`config.mk`:
```
export PLATFORM = ihp-sg13g2
export DESIGN_NAME = shared_adder_scheduler
export DESIGN_NICKNAME = d
export VERILOG_FILES = /design/src/rtl/shared_adder_scheduler.sv
export SDC_FILE = /design/constraint.sdc
export NUM_CORES = 1
export LEC_CHECK = 0
export BUFFER_PORTS_ARGS = -buffer_cell sg13g2_buf_4
export CORE_MARGIN = 18
export CORE_UTILIZATION = 48
export CTS_CLUSTER_DIAMETER = 30
export DETAILED_ROUTE_END_ITERATION = 7
export PLACE_DENSITY = 0.79
export REMOVE_ABC_BUFFERS = 1
export SLEW_MARGIN = 10
export SYNTH_ARGS = -nofsm -noshare
export SYNTH_HDL_FRONTEND = slang
export SYNTH_SLANG_ARGS = --single-unit
```
`constraint.sdc`:
```
create_clock -name clk -period 1.56 [get_ports clk]
set_input_delay 0.312 -clock clk [delete_from_list [all_inputs] [get_ports clk]]
set_output_delay 0.312 -clock clk [all_outputs]
set_load 0.03 [all_outputs]
```
`src/rtl/shared_adder_scheduler.sv`:
```
// Round-robin scheduler sharing a single unsigned adder among NUM_REQ requesters.
// One operation per IDLE -> CALC -> RESP pass; the result returns with its owner's ID.
module shared_adder_scheduler #(
    parameter int WIDTH_A = 8,
    parameter int WIDTH_B = 8,
    parameter int NUM_REQ = 4,
    localparam int WIDTH_OUT = 1 + ((WIDTH_A > WIDTH_B) ? WIDTH_A : WIDTH_B),
    localparam int ID_W = (NUM_REQ > 1) ? $clog2(NUM_REQ) : 1
) (
    input  logic                       clk,
    input  logic                       RST,
    input  logic [NUM_REQ-1:0]         req,
    input  logic [NUM_REQ*WIDTH_A-1:0] a_in,
    input  logic [NUM_REQ*WIDTH_B-1:0] b_in,
    output logic [NUM_REQ-1:0]         gnt,
    output logic                       busy,
    output logic [WIDTH_OUT-1:0]       result,
    output logic [ID_W-1:0]            result_id,
    output logic                       result_valid,
    input  logic                       result_ready
);

    typedef enum logic [1:0] {IDLE, CALC, RESP} state_t;

    state_t              state;
    state_t              state_nx;
    logic [ID_W-1:0]     ptr;
    logic [ID_W-1:0]     ptr_nx;
    logic [ID_W-1:0]     win;
    logic [ID_W-1:0]     cand;
    logic [ID_W:0]       sum_w;
    logic                found;
    logic [ID_W-1:0]     id_reg;
    logic [WIDTH_A-1:0]  a_reg;
    logic [WIDTH_B-1:0]  b_reg;

    // Search upward from ptr, wrapping at NUM_REQ-1 (NUM_REQ need not be a power of two).
    always_comb begin
        found = 1'b0;
        win   = '0;
        sum_w = '0;
        cand  = '0;
        for (int i = 0; i < NUM_REQ; i++) begin
            sum_w = {1'b0, ptr} + (ID_W+1)'(i);
            if (sum_w >= (ID_W+1)'(NUM_REQ)) begin
                sum_w = sum_w - (ID_W+1)'(NUM_REQ);
            end
            cand = sum_w[ID_W-1:0];
            if (!found && req[cand]) begin
                found = 1'b1;
                win   = cand;
            end
        end
    end

    assign ptr_nx = (win == ID_W'(NUM_REQ-1)) ? '0 : win + 1'b1;

    always_comb begin
        state_nx = state;
        unique case (state)
            IDLE:    if (found) state_nx = CALC;
            CALC:    state_nx = RESP;
            RESP:    if (result_ready) state_nx = IDLE;
            default: state_nx = IDLE;
        endcase
    end

    always_ff @(posedge clk or negedge RST) begin
        if (!RST) begin
            state <= IDLE;
        end else begin
            state <= state_nx;
        end
    end

    always_ff @(posedge clk or negedge RST) begin
        if (!RST) begin
            gnt          <= '0;
            ptr          <= '0;
            id_reg       <= '0;
            a_reg        <= '0;
            b_reg        <= '0;
            result       <= '0;
            result_id    <= '0;
            result_valid <= 1'b0;
        end else begin
            gnt <= '0;
            unique case (state)
                IDLE: begin
                    if (found) begin
                        a_reg  <= a_in[win*WIDTH_A +: WIDTH_A];
                        b_reg  <= b_in[win*WIDTH_B +: WIDTH_B];
                        id_reg <= win;
                        ptr    <= ptr_nx;
                        gnt    <= NUM_REQ'(1) << win;
                    end
                end
                CALC: begin
                    // Each operand is zero-extended from its own width, so the carry survives.
                    result       <= WIDTH_OUT'(a_reg) + WIDTH_OUT'(b_reg);
                    result_id    <= id_reg;
                    result_valid <= 1'b1;
                end
                RESP: begin
                    if (result_ready) result_valid <= 1'b0;
                end
                default: ;
            endcase
        end
    end

    assign busy = (state != IDLE);

endmodule
```
* After elaboration in Yosys (flattened, before gate mapping)
Index checks and enable logic that the tools add are counted.
** Operators by class
- $lt $le $gt $ge :: 8
- Shift operators :: 3
- Mux-type cells :: 28
- $add $sub $neg :: 9
- Reductions and logical operators :: 12
- Eq/ne operators :: 5
** Operator list (count)
- 32-bit by 6-bit variable part select with 8-bit output :: 2
- 2-bit 2-to-1 mux :: 11
- 2-bit by 3-bit less-than comparator with 1-bit output (second input constant) :: 4
- 8-bit by 8-bit adder with 9-bit output :: 1
- 3-bit greater-or-equal comparator (second input constant) :: 3
- 1-bit 2-to-1 mux :: 9
- 1-bit binary-select mux with 2-bit select :: 4
- 4-bit 2-to-1 mux :: 2
- 2-bit by 1-bit subtractor with 2-bit output (second input constant) :: 4
- 2-bit by 2-bit adder with 3-bit output (second input constant) :: 2
- 2-bit case mux with 3 select lines :: 1
- 2-bit AND reduction :: 3
- 2-bit == test (second input constant) :: 2
- 2-bit != test (second input constant) :: 2
- 2-bit nonzero test :: 2
- 1-bit by 2-bit left shift with 4-bit output (first input constant) :: 1
- 2-bit by 1-bit adder with 3-bit output (second input constant) :: 1
- 2-bit by 3-bit greater-or-equal comparator with 1-bit output (second input constant) :: 1
- 1-bit logical AND :: 3
- 1-bit logical NOT :: 3
- 2-bit by 1-bit adder with 2-bit output (second input constant) :: 1
- 2-bit by 1-bit == test with 1-bit output (second input constant) :: 1
- 2-bit logical NOT :: 1
- 1-bit case mux with 2 select lines :: 1
** Storage, ports and cells
- Register bits after elaboration :: 38
- Output and inout bits :: 17
- Input bits :: 71

* Longest topological paths before layout
Gate-level depths: netlist of run 1.
- Depth in word-level cells :: 17
- Mapped depth :: 8
- Gate-level depth less buffers :: 6

* Worst setup path before layout of run 1
No wires, ideal clock.
- Kind :: input to register
- From :: in req[0]
- To :: reg a_reg[2]
- Arrival :: 1111 ps
- Setup time :: 122 ps
- Cell stages on the path :: 8
- Path slack :: 327 ps
- Cell sequence :: a21oi_1 -> nand2b_1 -> a21o_1 -> o21ai_1 -> buf_8 -> buf_16 -> mux4_1 -> mux2_1
** Between the ends
- Longest elaborated chain between the ends :: 13
- Elaborated cells on any way between the ends :: 24
- Classes of those cells :: 1 x shift; 16 x mux; 7 x reduce/logical
** RTL lines
- start: declaration :: line 12 : input logic [NUM_REQ-1:0] req,
- 1-bit binary-select mux with 2-bit select :: line 49 : if (!found && req[cand]) begin
- 1-bit 2-to-1 mux (not written as such) :: line 49
- 1-bit 2-to-1 mux :: line 49
- 1-bit logical NOT :: line 49
- 1-bit logical AND :: line 49
- 1-bit 2-to-1 mux :: line 49
- 1-bit logical NOT :: line 49
- 1-bit logical AND :: line 49
- 1-bit 2-to-1 mux :: line 49
- 1-bit logical NOT :: line 49
- 1-bit logical AND :: line 49
- 2-bit 2-to-1 mux / 1-bit 2-to-1 mux (equally long branches) :: line 49
- 32-bit by 6-bit variable part select with 8-bit output / 2-bit AND reduction (equally long branches)
- end signal: assignment :: line 91 : a_reg <= a_in[win*WIDTH_A +: WIDTH_A];
- end: declaration :: line 34 : logic [WIDTH_A-1:0] a_reg;
Parallel ways exist; a longest one is shown, timed or not. The select of a mux whose other input is x is not followed.
A chain may end at the register's enable or synchronous reset.

* Final worst setup path of run 1
- From :: reg ptr[1]
- To :: reg b_reg[2]
** Between the ends
- Longest elaborated chain between the ends :: 15
- Elaborated cells on any way between the ends :: 39
- Classes of those cells :: 7 x add/sub; 4 x order compare; 1 x shift; 20 x mux; 7 x reduce/logical
** RTL lines
- start: declaration :: line 27 : logic [ID_W-1:0] ptr;
- start signal: assignment :: line 94 : ptr <= ptr_nx;
- branches (longest 15 deep; another with 2-bit by 1-bit adder with 3-bit output)
- end signal: assignment :: line 92 : b_reg <= b_in[win*WIDTH_B +: WIDTH_B];
- end: declaration :: line 35 : logic [WIDTH_B-1:0] b_reg;
Parallel ways; which one is timed is not known. The select of a mux whose other input is x is not followed.

==> flow_metrics.tcl, run 1 <==
set metrics [dict create \
    root_buffer "buf_4" \
    seq_area_frac_synth_pct 45.7 \
    top_usage_layer "Metal2" \
    antenna_found_initial 0 \
    status "completed" \
    grt_max_degree 9 \
    fin_area_sq_um 5480 \
    syn_area_per_cell_sq_um 20.9 \
    nFillCells 401 \
    cts.path.max_buffers 2 \
    power.total_mw 4.93 \
    path_class "flop to flop" \
    hold_class "primary input to flop" \
    p_int_mw 3.46 \
    power_switching_mw 1.46 \
    drt_iter0_drc 109 \
    grt_first_pass_wirelength_mm 12.8 \
    synth_top_cell_by_area "dfrbpq_1" \
    grt_overflow 0 \
    largest_register_ffs 9 \
    hold-worst-slack_ps 250 \
    area_delta_synth_final_pct 34.6 \
    layout.nets 375 \
    drc 0 \
    core_sq_um 8320 \
    drv_slew 0 \
    powerDensity_nw_per_um2 899 \
    netlist_top_cells_count "38 x dfrbpq_1, 19 x mux2_1, 17 x nand2_1" \
    cp-start-kind "flop" \
    synthTopCellsByArea "dfrbpq_1 46%, mux4_1 15%, mux2_1 8.5%" \
    ys_ff_latch 38 \
    clkTransAtPathRegs_ps 40 \
    p_clk_share_pct 8.7 \
    worstPathRequired_ps 1660 \
    synth_mux_area_share_pct 23.4 \
    io_buffer_count 87 \
    fmax_mhz 759 \
    ir_drop_uv 5230 \
    placed_area_sq_um 5340 \
    cts_hold_buf 0 \
    clk_latency_ps 220 \
    rsz0062_at_grt "false" \
    postCtsSetupBuffers 0 \
    io_pins 88 \
    yosys.area_share.simple_pct 13.0 \
    tap-cell-count 0 \
    tightest_slew_ps 260 \
    drive_gt1_share_pct 34.2 \
    crit_path_max_fanout 7 \
    p_comb_share_pct 45.0 \
    yosysWarnings 1 \
    detail-route-antenna-nets 0 \
    slew_headroom_pct 89.6 \
    metal4_usage_pct 0 \
    grtUsagemetal2_pct 20.4 \
    yosys_most_used_dff "dfrbpq_1" \
    synth_comb_area_leader "multiplexers" \
    rows 24 \
    period_minus_slack_ps 1320 \
    netlist_area_sq_um 4070 \
    drv_cap 0 \
    p_leak_nw 223 \
    hold_viol_final 0 \
    synth-compound-area-share_pct 8.06 \
    die_x_microns 128 \
    htree_levels 3 \
    critical_path_arrival_ps 1420 \
    fin_crit_sh_pct 84.5 \
    post_drt_wl_per_cell_microns 28.0 \
    dpl.hpwl_mm 7.22 \
    wl_mm 8.52 \
    start_util_pct 49.0 \
    syn_inst 195 \
    cts_sinks 38 \
    gp_congestion 0.608 \
    die_y_microns 128 \
    synth_xor_area_share_pct 5.35 \
    swShare_pct 29.7 \
    yosysMostFrequentCell "dfrbpq_1" \
    end_kind "flop" \
    power.share.sequential_pct 46.2 \
    synth_top_area_share_pct 45.7 \
    die_area_sq_um 16400 \
    grt_pass1_vias 1840 \
    n_antenna_cell 0 \
    drv_fanout 0 \
    cts_resized 0 \
    cts_tree "built" \
    setup_viol 0 \
    vias_per_cell 5.72 \
    cts_buffers 9 \
    grt_usage_pct 7.55 \
    vias 1739 \
    drt-pass1-iter-count 4 \
    netlist-cell-type-count 33 \
    metal3_usage_pct 11.0 \
    finClkSkew_ps 5.88 \
]
-- worst max-delay path, cell delays in order, from the launching register on --
cell and delay, ps:
dfrbpq_1 250, a21oi_1 90, nand2b_1 90, a21o_1 120, o21ai_1 60, buf_4 170, buf_1 150, mux4_1 170
mux2_1 120
-- power groups by stage --
| stage | Sequential (mW) | Combinational [mW] | Clock, mW |
|---|---|---|---|
| after detailed placement | 2.30 | 2.24 | 0 |
| after CTS | 2.29 | 2.24 | 0.444 |
| after global routing | 2.33 | 2.42 | 0.485 |
| final | 2.28 | 2.22 | 0.429 |
| after floorplan | 2.38 | 1.50 | 0 |
| after global placement | 2.29 | 2.20 | 0 |
-- cell type report --
| class | count | area (sq um) | area share [%] |
|---|---|---|---|
| Clock buffer | 9 | 131 | 2.38 |
| Clock inverter | 2 | 10.9 | 0.199 |
| Inverter | 4 | 21.8 | 0.397 |
| Multi-Input combinational cell | 143 | 2030 | 37.0 |
| Sequential cell | 38 | 1860 | 34.0 |
| Timing Repair Buffer | 108 | 1430 | 26.0 |
-- cells by family (layout without fill, tap and decap cells) --
kind of cell	count (synthesis)	after routing
flops	38	38
xor+xnor	15	15
compound gates	34	34
simple gates	59	59
mux	35	35
buf+inv	14	123
-- path summary, 6_finish.rpt --
| check | slack [ps] | cells past startpoint | startpoint | end |
|---|---|---|---|---|
| max | 240 | 8 | ptr[1]$_DFFE_PN0P_ | b_reg[2]$_DFFE_PN0P_ |
| min | 250 | 2 | result_ready | state[1]$_DFFE_PN0P_ |
| max reg2reg | 240 | 8 | ptr[1]$_DFFE_PN0P_ | b_reg[2]$_DFFE_PN0P_ |
| min reg2reg | 280 | 2 | result[1]$_DFFE_PN0P_ | result[1]$_DFFE_PN0P_ |
| max in group asynchronous | 860 | 3 | RST | a_reg[5]$_DFFE_PN0P_ |
| min in group asynchronous | 300 | 1 | RST | b_reg[6]$_DFFE_PN0P_ |
-- cell usage in the layout, fill, tap and decap left out, drive strengths merged, types with 3 or more instances in the layout --
master,instances
nand2b,7
nor3,5
inv,6
buf,117
or2,3
xor2,3
nor2,10
nand2,17
xnor2,12
a21oi,13
o21ai,16
nand4,3
mux2,19
mux4,16
dfrbpq,38
nor2b,5
-- through the flow --
step                      TNS (ps)  instances  utilization [%]  worst slack [ps]
final                            0        304             65.9               242
after global routing             0        304             65.9               160
after CTS                        0        304             65.9               234
after detailed placement         0        293             64.2               129
after global placement           0        293             64.2               166
after floorplan              -7840        185                -              -498
-- routing by layer --
layer | routed length (microns) | part of all wire, %
Metal4 | 134 | 1.6
Metal3 | 3550 | 42
Metal2 | 4830 | 57
Metal5 | 0 | 0
No activity file was read; power rests on OpenSTA's default activity.
==> inputs of run 2 (changes only) <==
ABC_AREA = 1   (was not set)
clock period = 1.3 ns   (was 1.56 ns; I/O delays follow)
==> run 2 against run 1 <==
- count of clock-buffer cells in the layout unchanged
- the run now ends with setup timing unresolved
- sequential share of layout area down 3.4 points
- clock skew about the same
- cell count up 47%
- critical endpoint unchanged
- flip-flop and latch count unchanged
- wire length up 21%
==> flow_metrics.tcl, run 2 <==
set metrics [dict create \
    layout.nets 519 \
    slew_headroom_pct 91.9 \
    end_kind "flop" \
    status "finished, violations left" \
    ys_ff_latch 38 \
    netlist-cell-type-count 22 \
    nFillCells 400 \
    cts_buffers 9 \
    grt_overflow 0 \
    hold_class "primary input to flop" \
    layout_commonest_cell "buf_4" \
    antenna_found_initial 0 \
    synth_comb_area_leader "simple AND/OR/NAND/NOR gates" \
    period_minus_slack_ps 1600 \
    root_buffer "buf_4" \
    syn_area_per_cell_sq_um 13.6 \
    metal4_length_microns 472 \
    drc 0 \
    setup_viol 24 \
    fmax_mhz 623 \
    cts.path.max_buffers 2 \
    rows 24 \
    htree_levels 3 \
    core_sq_um 8360 \
    yosysMostFrequentCell "nand2_1" \
    crit_path_max_fanout 8 \
    mostFrequentLayoutCells "99 x buf_4, 66 x nand2_1, 47 x nor2_1" \
    metal3_length_mm 4.02 \
    syn_inst 304 \
    path_class "flop to flop" \
    fin_util_pct 73.1 \
    vias 2383 \
    area_delta_synth_final_pct 47.5 \
    gp_congestion 0.515 \
    synthTopCellsByArea "dfrbpq_1 45%, nand2_1 15%, nor2_1 8.9%" \
    synth_top_area_share_pct 45.0 \
    drive_gt1_share_pct 35.3 \
    grt_usage_pct 8.71 \
    cts_sinks 38 \
    vias_per_cell 5.32 \
    critical_path_arrival_ps 1710 \
    synth_xor_area_share_pct 4.56 \
    detail-route-antenna-nets 0 \
    die_area_sq_um 16600 \
    tap-cell-count 0 \
    fin_crit_sh_pct 123 \
    post_drt_wl_per_cell_microns 23.1 \
    drv_fanout 0 \
    synth_top_cell_by_area "dfrbpq_1" \
    tightest_slew_ps 204 \
    drv_slew 0 \
    violations "setup timing" \
    wl_mm 10.3 \
    start_util_pct 49.5 \
    yosys_most_used_dff "dfrbpq_1" \
    netlist_top_cells_count "87 x nand2_1, 51 x nor2_1, 38 x dfrbpq_1" \
    grt_pass1_vias 2379 \
    io_pins 88 \
    io_buffer_count 87 \
    yosysWarnings 1 \
    worstPathRequired_ps 1400 \
    die_y_microns 129 \
    cp-start-kind "flop" \
    finClkSkew_ps 5.44 \
    grt_max_degree 9 \
    dpl.hpwl_mm 8.33 \
    die_x_microns 129 \
    cts_hold_buf 0 \
    clk_latency_ps 220 \
    hold_viol_final 0 \
    n_antenna_cell 0 \
    drt_iter0_drc 135 \
    netlist_area_sq_um 4140 \
    seq_area_frac_synth_pct 45.0 \
    largest_register_ffs 9 \
    clkTransAtPathRegs_ps 40 \
    yosys.area_share.simple_pct 35.1 \
    drv_cap 0 \
    metal2Wirelength_mm 5.84 \
    rsz0062_at_grt "true" \
    synth-compound-area-share_pct 8.24 \
    synth_mux_area_share_pct 0.876 \
    cts_tree "built" \
    drt-pass1-iter-count 4 \
    grt_first_pass_wirelength_mm 15.5 \
    fin_ws_ps -304 \
]
-- run 2: cell types whose count changed in the layout (fill, tap and decap cells not counted), sizes merged, moves of 5 or more --
cell    previous run  this run
inv                6        20
o21ai             16         7
mux2              19         2
xor2               3         8
nand2b             7         2
a21oi             13        28
nand2             17        90
nor2              10        53
nor2b              5        18
nand3              1        20
buf              117       152
xnor2             12         5
mux4              16         0
-- run 2: layout make-up --
type,instances,area (sq um),share of cell area (%)
clock buffer,9,131,2.14
multi-input combinational,238,2130,34.8
clock inverter,2,10.9,0.178
inverter,18,122,1.99
sequential,38,1870,30.6
timing repair buffer,143,1850,30.3
-- run 2: critical path, stage by stage (launching register included) --
cell and delay, ps:
dfrbpq_2 200, buf_8 90, o21ai_1 150, buf_1 130
nor2b_2 140, nor2_2 70, nand3_1 50, nand2_1 50
inv_1 40, nand2_2 100, nor2_2 150, buf_8 130
nand2_2 40, o21ai_1 40, nor2b_1 60, a21oi_1 60
-- run 2: final timing paths --
path,startpoint,to,slack [ps],depth (start not counted)
max reg2reg,ptr[0]$_DFFE_PN0P_,b_reg[2]$_DFFE_PN0P_,-300,15
max,ptr[0]$_DFFE_PN0P_,b_reg[2]$_DFFE_PN0P_,-300,15
min reg2reg,result_valid$_DFFE_PN0P_,result_valid$_DFFE_PN0P_,300,2
max in group asynchronous,RST,id_reg[0]$_DFFE_PN0P_,780,3
min in group asynchronous,RST,result[5]$_DFFE_PN0P_,360,2
min,b_in[18],b_reg[2]$_DFFE_PN0P_,250,3
-- run 2: logic make-up (layout without fill, tap and decap cells) --
kind of cell	after synthesis	in the layout
buffers and inverters	28	172
flip-flops	38	38
AO/OA/AOI/OAI	37	37
AND/OR/NAND/NOR	186	186
XOR/XNOR	13	13
multiplexers	2	2
-- run 2: per-stage QoR --
step	hold WS [ps]	instances	setup WS (ps)	area, sq um	TNS (ps)
floorplan	281	294	-355	3980	-6700
global placement	283	425	-199	5700	-3010
detailed placement	284	425	-288	5700	-4690
CTS	241	442	-243	5980	-3860
global route	232	448	-402	6110	-7640
finish	251	448	-304	6110	-5260
-- run 2: metal layers --
layer | vias to the layer above | share of wire, % | track usage (%)
Metal5 | - | 0 | 0
Metal4 | 0 | 4.6 | 0.378
Metal2 | 1038 | 56 | 24.0
Metal3 | 66 | 39 | 12.0
Metal1 | 1279 | - | -
-- run 2: repair_timing --
action                                  4_1_cts  5_1_grt
endpoints found under the setup margin       23       26
setup buffers                                 7        6
pin swaps                                    19       14
resized for setup                            24       21
endpoints found under the hold margin         0        0
Power of run 2 is not shown: default switching activity piles up to over one toggle a cycle in this logic, so the estimate is an artifact.
==> inputs of run 3 (changes only) <==
BUFFER_PORTS_ARGS = -buffer_cell sg13g2_buf_2   (was -buffer_cell sg13g2_buf_4)
==> run 3 against run 2 <==
- die area is the same
- wire length shrank 7.6%
- critical path type unchanged
- cell count shrank 0.89%
- critical path depth shrank 1
- non-clock buffer count shrank 4
- flip-flop and latch count is the same
- the run still ends with setup timing unresolved
- count of clock-buffer cells in the layout is the same
- register-to-register slack gained 98 ps
- critical endpoint is now b_reg[5]$_DFFE_PN0P_
- hold slack lost 7.5 ps
==> flow_metrics.tcl, run 3 (synthesis results as in run 2) <==
set metrics [dict create \
    largest_register_ffs 9 \
    path_buf_inv 3 \
    end_kind "flop" \
    setup_viol 19 \
    start_util_pct 49.5 \
    die_y_microns 129 \
    fin_crit_sh_pct 116 \
    critPathMaxStageDelay_ps 200 \
    rows 24 \
    cp-start-kind "flop" \
    vias_per_cell 5.18 \
    tightest_slew_ps 261 \
    violations "setup timing" \
    post_drt_wl_per_cell_microns 21.5 \
    fmax_mhz 664 \
    critical_path_arrival_ps 1610 \
    detail-route-antenna-nets 0 \
    crit_path_top_delay_cell "dfrbpq_2" \
    cts_sinks 38 \
    grt_usage_pct 7.91 \
    mostFrequentLayoutCells "96 x buf_2, 54 x nand2_1, 44 x nor2_1" \
    drv_fanout 0 \
    root_buffer "buf_4" \
    grt_overflow 0 \
    crit_family "simple AND/OR/NAND/NOR gates" \
    cts_buffers 9 \
    gp_congestion 0.514 \
    io_pins 88 \
    n_antenna_cell 0 \
    grt_pass1_vias 2374 \
    metal3_length_mm 3.94 \
    layout.nets 515 \
    period_minus_slack_ps 1510 \
    metal4_length_microns 257 \
    path_common_cell "nor2_2" \
    metal2Wirelength_mm 5.35 \
    crit_path_max_fanout 8 \
    slew_headroom_pct 89.6 \
    hold-worst-slack_ps 244 \
    rsz0062_at_grt "true" \
    status "finished, violations left" \
    path_class "flop to flop" \
    nFillCells 423 \
    io_buffer_count 87 \
    layout_commonest_cell "buf_2" \
    crit_chain "buf_8 > o21ai_1 > nand2_1 > o21ai_1 > nor2_2 > nand3_1 > nand2_1 > inv_2 > nand2_2 > nor2_2 > buf_8 > a21oi_2 > nor2b_2 > nor2_2" \
    drv_slew 0 \
    area_delta_synth_final_pct 37.2 \
    tap-cell-count 0 \
    fin_ws_ps -206 \
    drive_gt1_share_pct 40.5 \
    cts_hold_buf 0 \
    worstPathRequired_ps 1410 \
    hold_viol_final 0 \
    regArea_sq_um 1870 \
    drt-pass1-iter-count 4 \
    core_sq_um 8360 \
    htree_levels 3 \
    clkTransAtPathRegs_ps 40 \
    hold_class "primary input to flop" \
    clk_latency_ps 220 \
    drv_cap 0 \
    dpl.hpwl_mm 7.55 \
    grt_max_degree 9 \
    grt_first_pass_wirelength_mm 14.6 \
    finClkSkew_ps 6.91 \
    drt_iter0_drc 117 \
    drc 0 \
    cts.path.max_buffers 2 \
    cts_tree "built" \
    die_area_sq_um 16600 \
    wl_mm 9.55 \
    vias 2300 \
    antenna_found_initial 0 \
    die_x_microns 129 \
    multiInputGateArea_sq_um 2220 \
]
[run 3: final timing paths]
check | start | endpoint | slack [ps] | depth (start not counted)
setup / recovery | ptr[0]$_DFFE_PN0P_ | b_reg[5]$_DFFE_PN0P_ | -210 | 14
hold / removal | result_ready | state[1]$_DFFE_PN0P_ | 240 | 4
setup reg to reg | ptr[0]$_DFFE_PN0P_ | b_reg[5]$_DFFE_PN0P_ | -210 | 14
hold reg to reg | result[8]$_DFFE_PN0P_ | result[8]$_DFFE_PN0P_ | 290 | 2
max in group asynchronous | RST | b_reg[1]$_DFFE_PN0P_ | 740 | 2
min in group asynchronous | RST | result[7]$_DFFE_PN0P_ | 390 | 2
[run 3: routing by layer]
metal   share of wire, %  up-vias  GRT usage [%]
Metal5                 0        -              0
Metal4               2.7        0         0.0290
Metal3                41       54           11.8
Metal2                56      969           20.9
Metal1                 -     1277              -
[run 3: final cells by class]
type                       count  area share (%)
timing repair buffer         139            23.5
multi-input combinational    238            39.1
sequential                    38            32.9
inverter                      18            2.01
clock buffer                   9            2.30
clock inverter                 2           0.192
[run 3: worst min-delay path, cell delays in order]
cell,delay (ps)
buf_2,50
inv_1,40
nand3_1,40
nand2_1,40
[run 3: timing repair]
item,4_1_cts,5_1_grt
pin swaps,11,23
endpoints found under the setup margin,21,27
setup buffers,9,6
resized for setup,21,42
[run 3: stage by stage]
step | instances | utilization, % | instance area (sq um) | setup TNS (ps) | worst slack [ps]
floorplan | 294 | - | 3980 | -6700 | -355
global placement | 423 | 62.6 | 5230 | -2150 | -149
detailed placement | 423 | 62.6 | 5230 | -3310 | -218
CTS | 443 | 66.0 | 5520 | -2190 | -143
global route | 444 | 67.9 | 5680 | -6360 | -336
finish | 444 | 67.9 | 5680 | -3170 | -206
Power of run 3 is left out for the same reason.
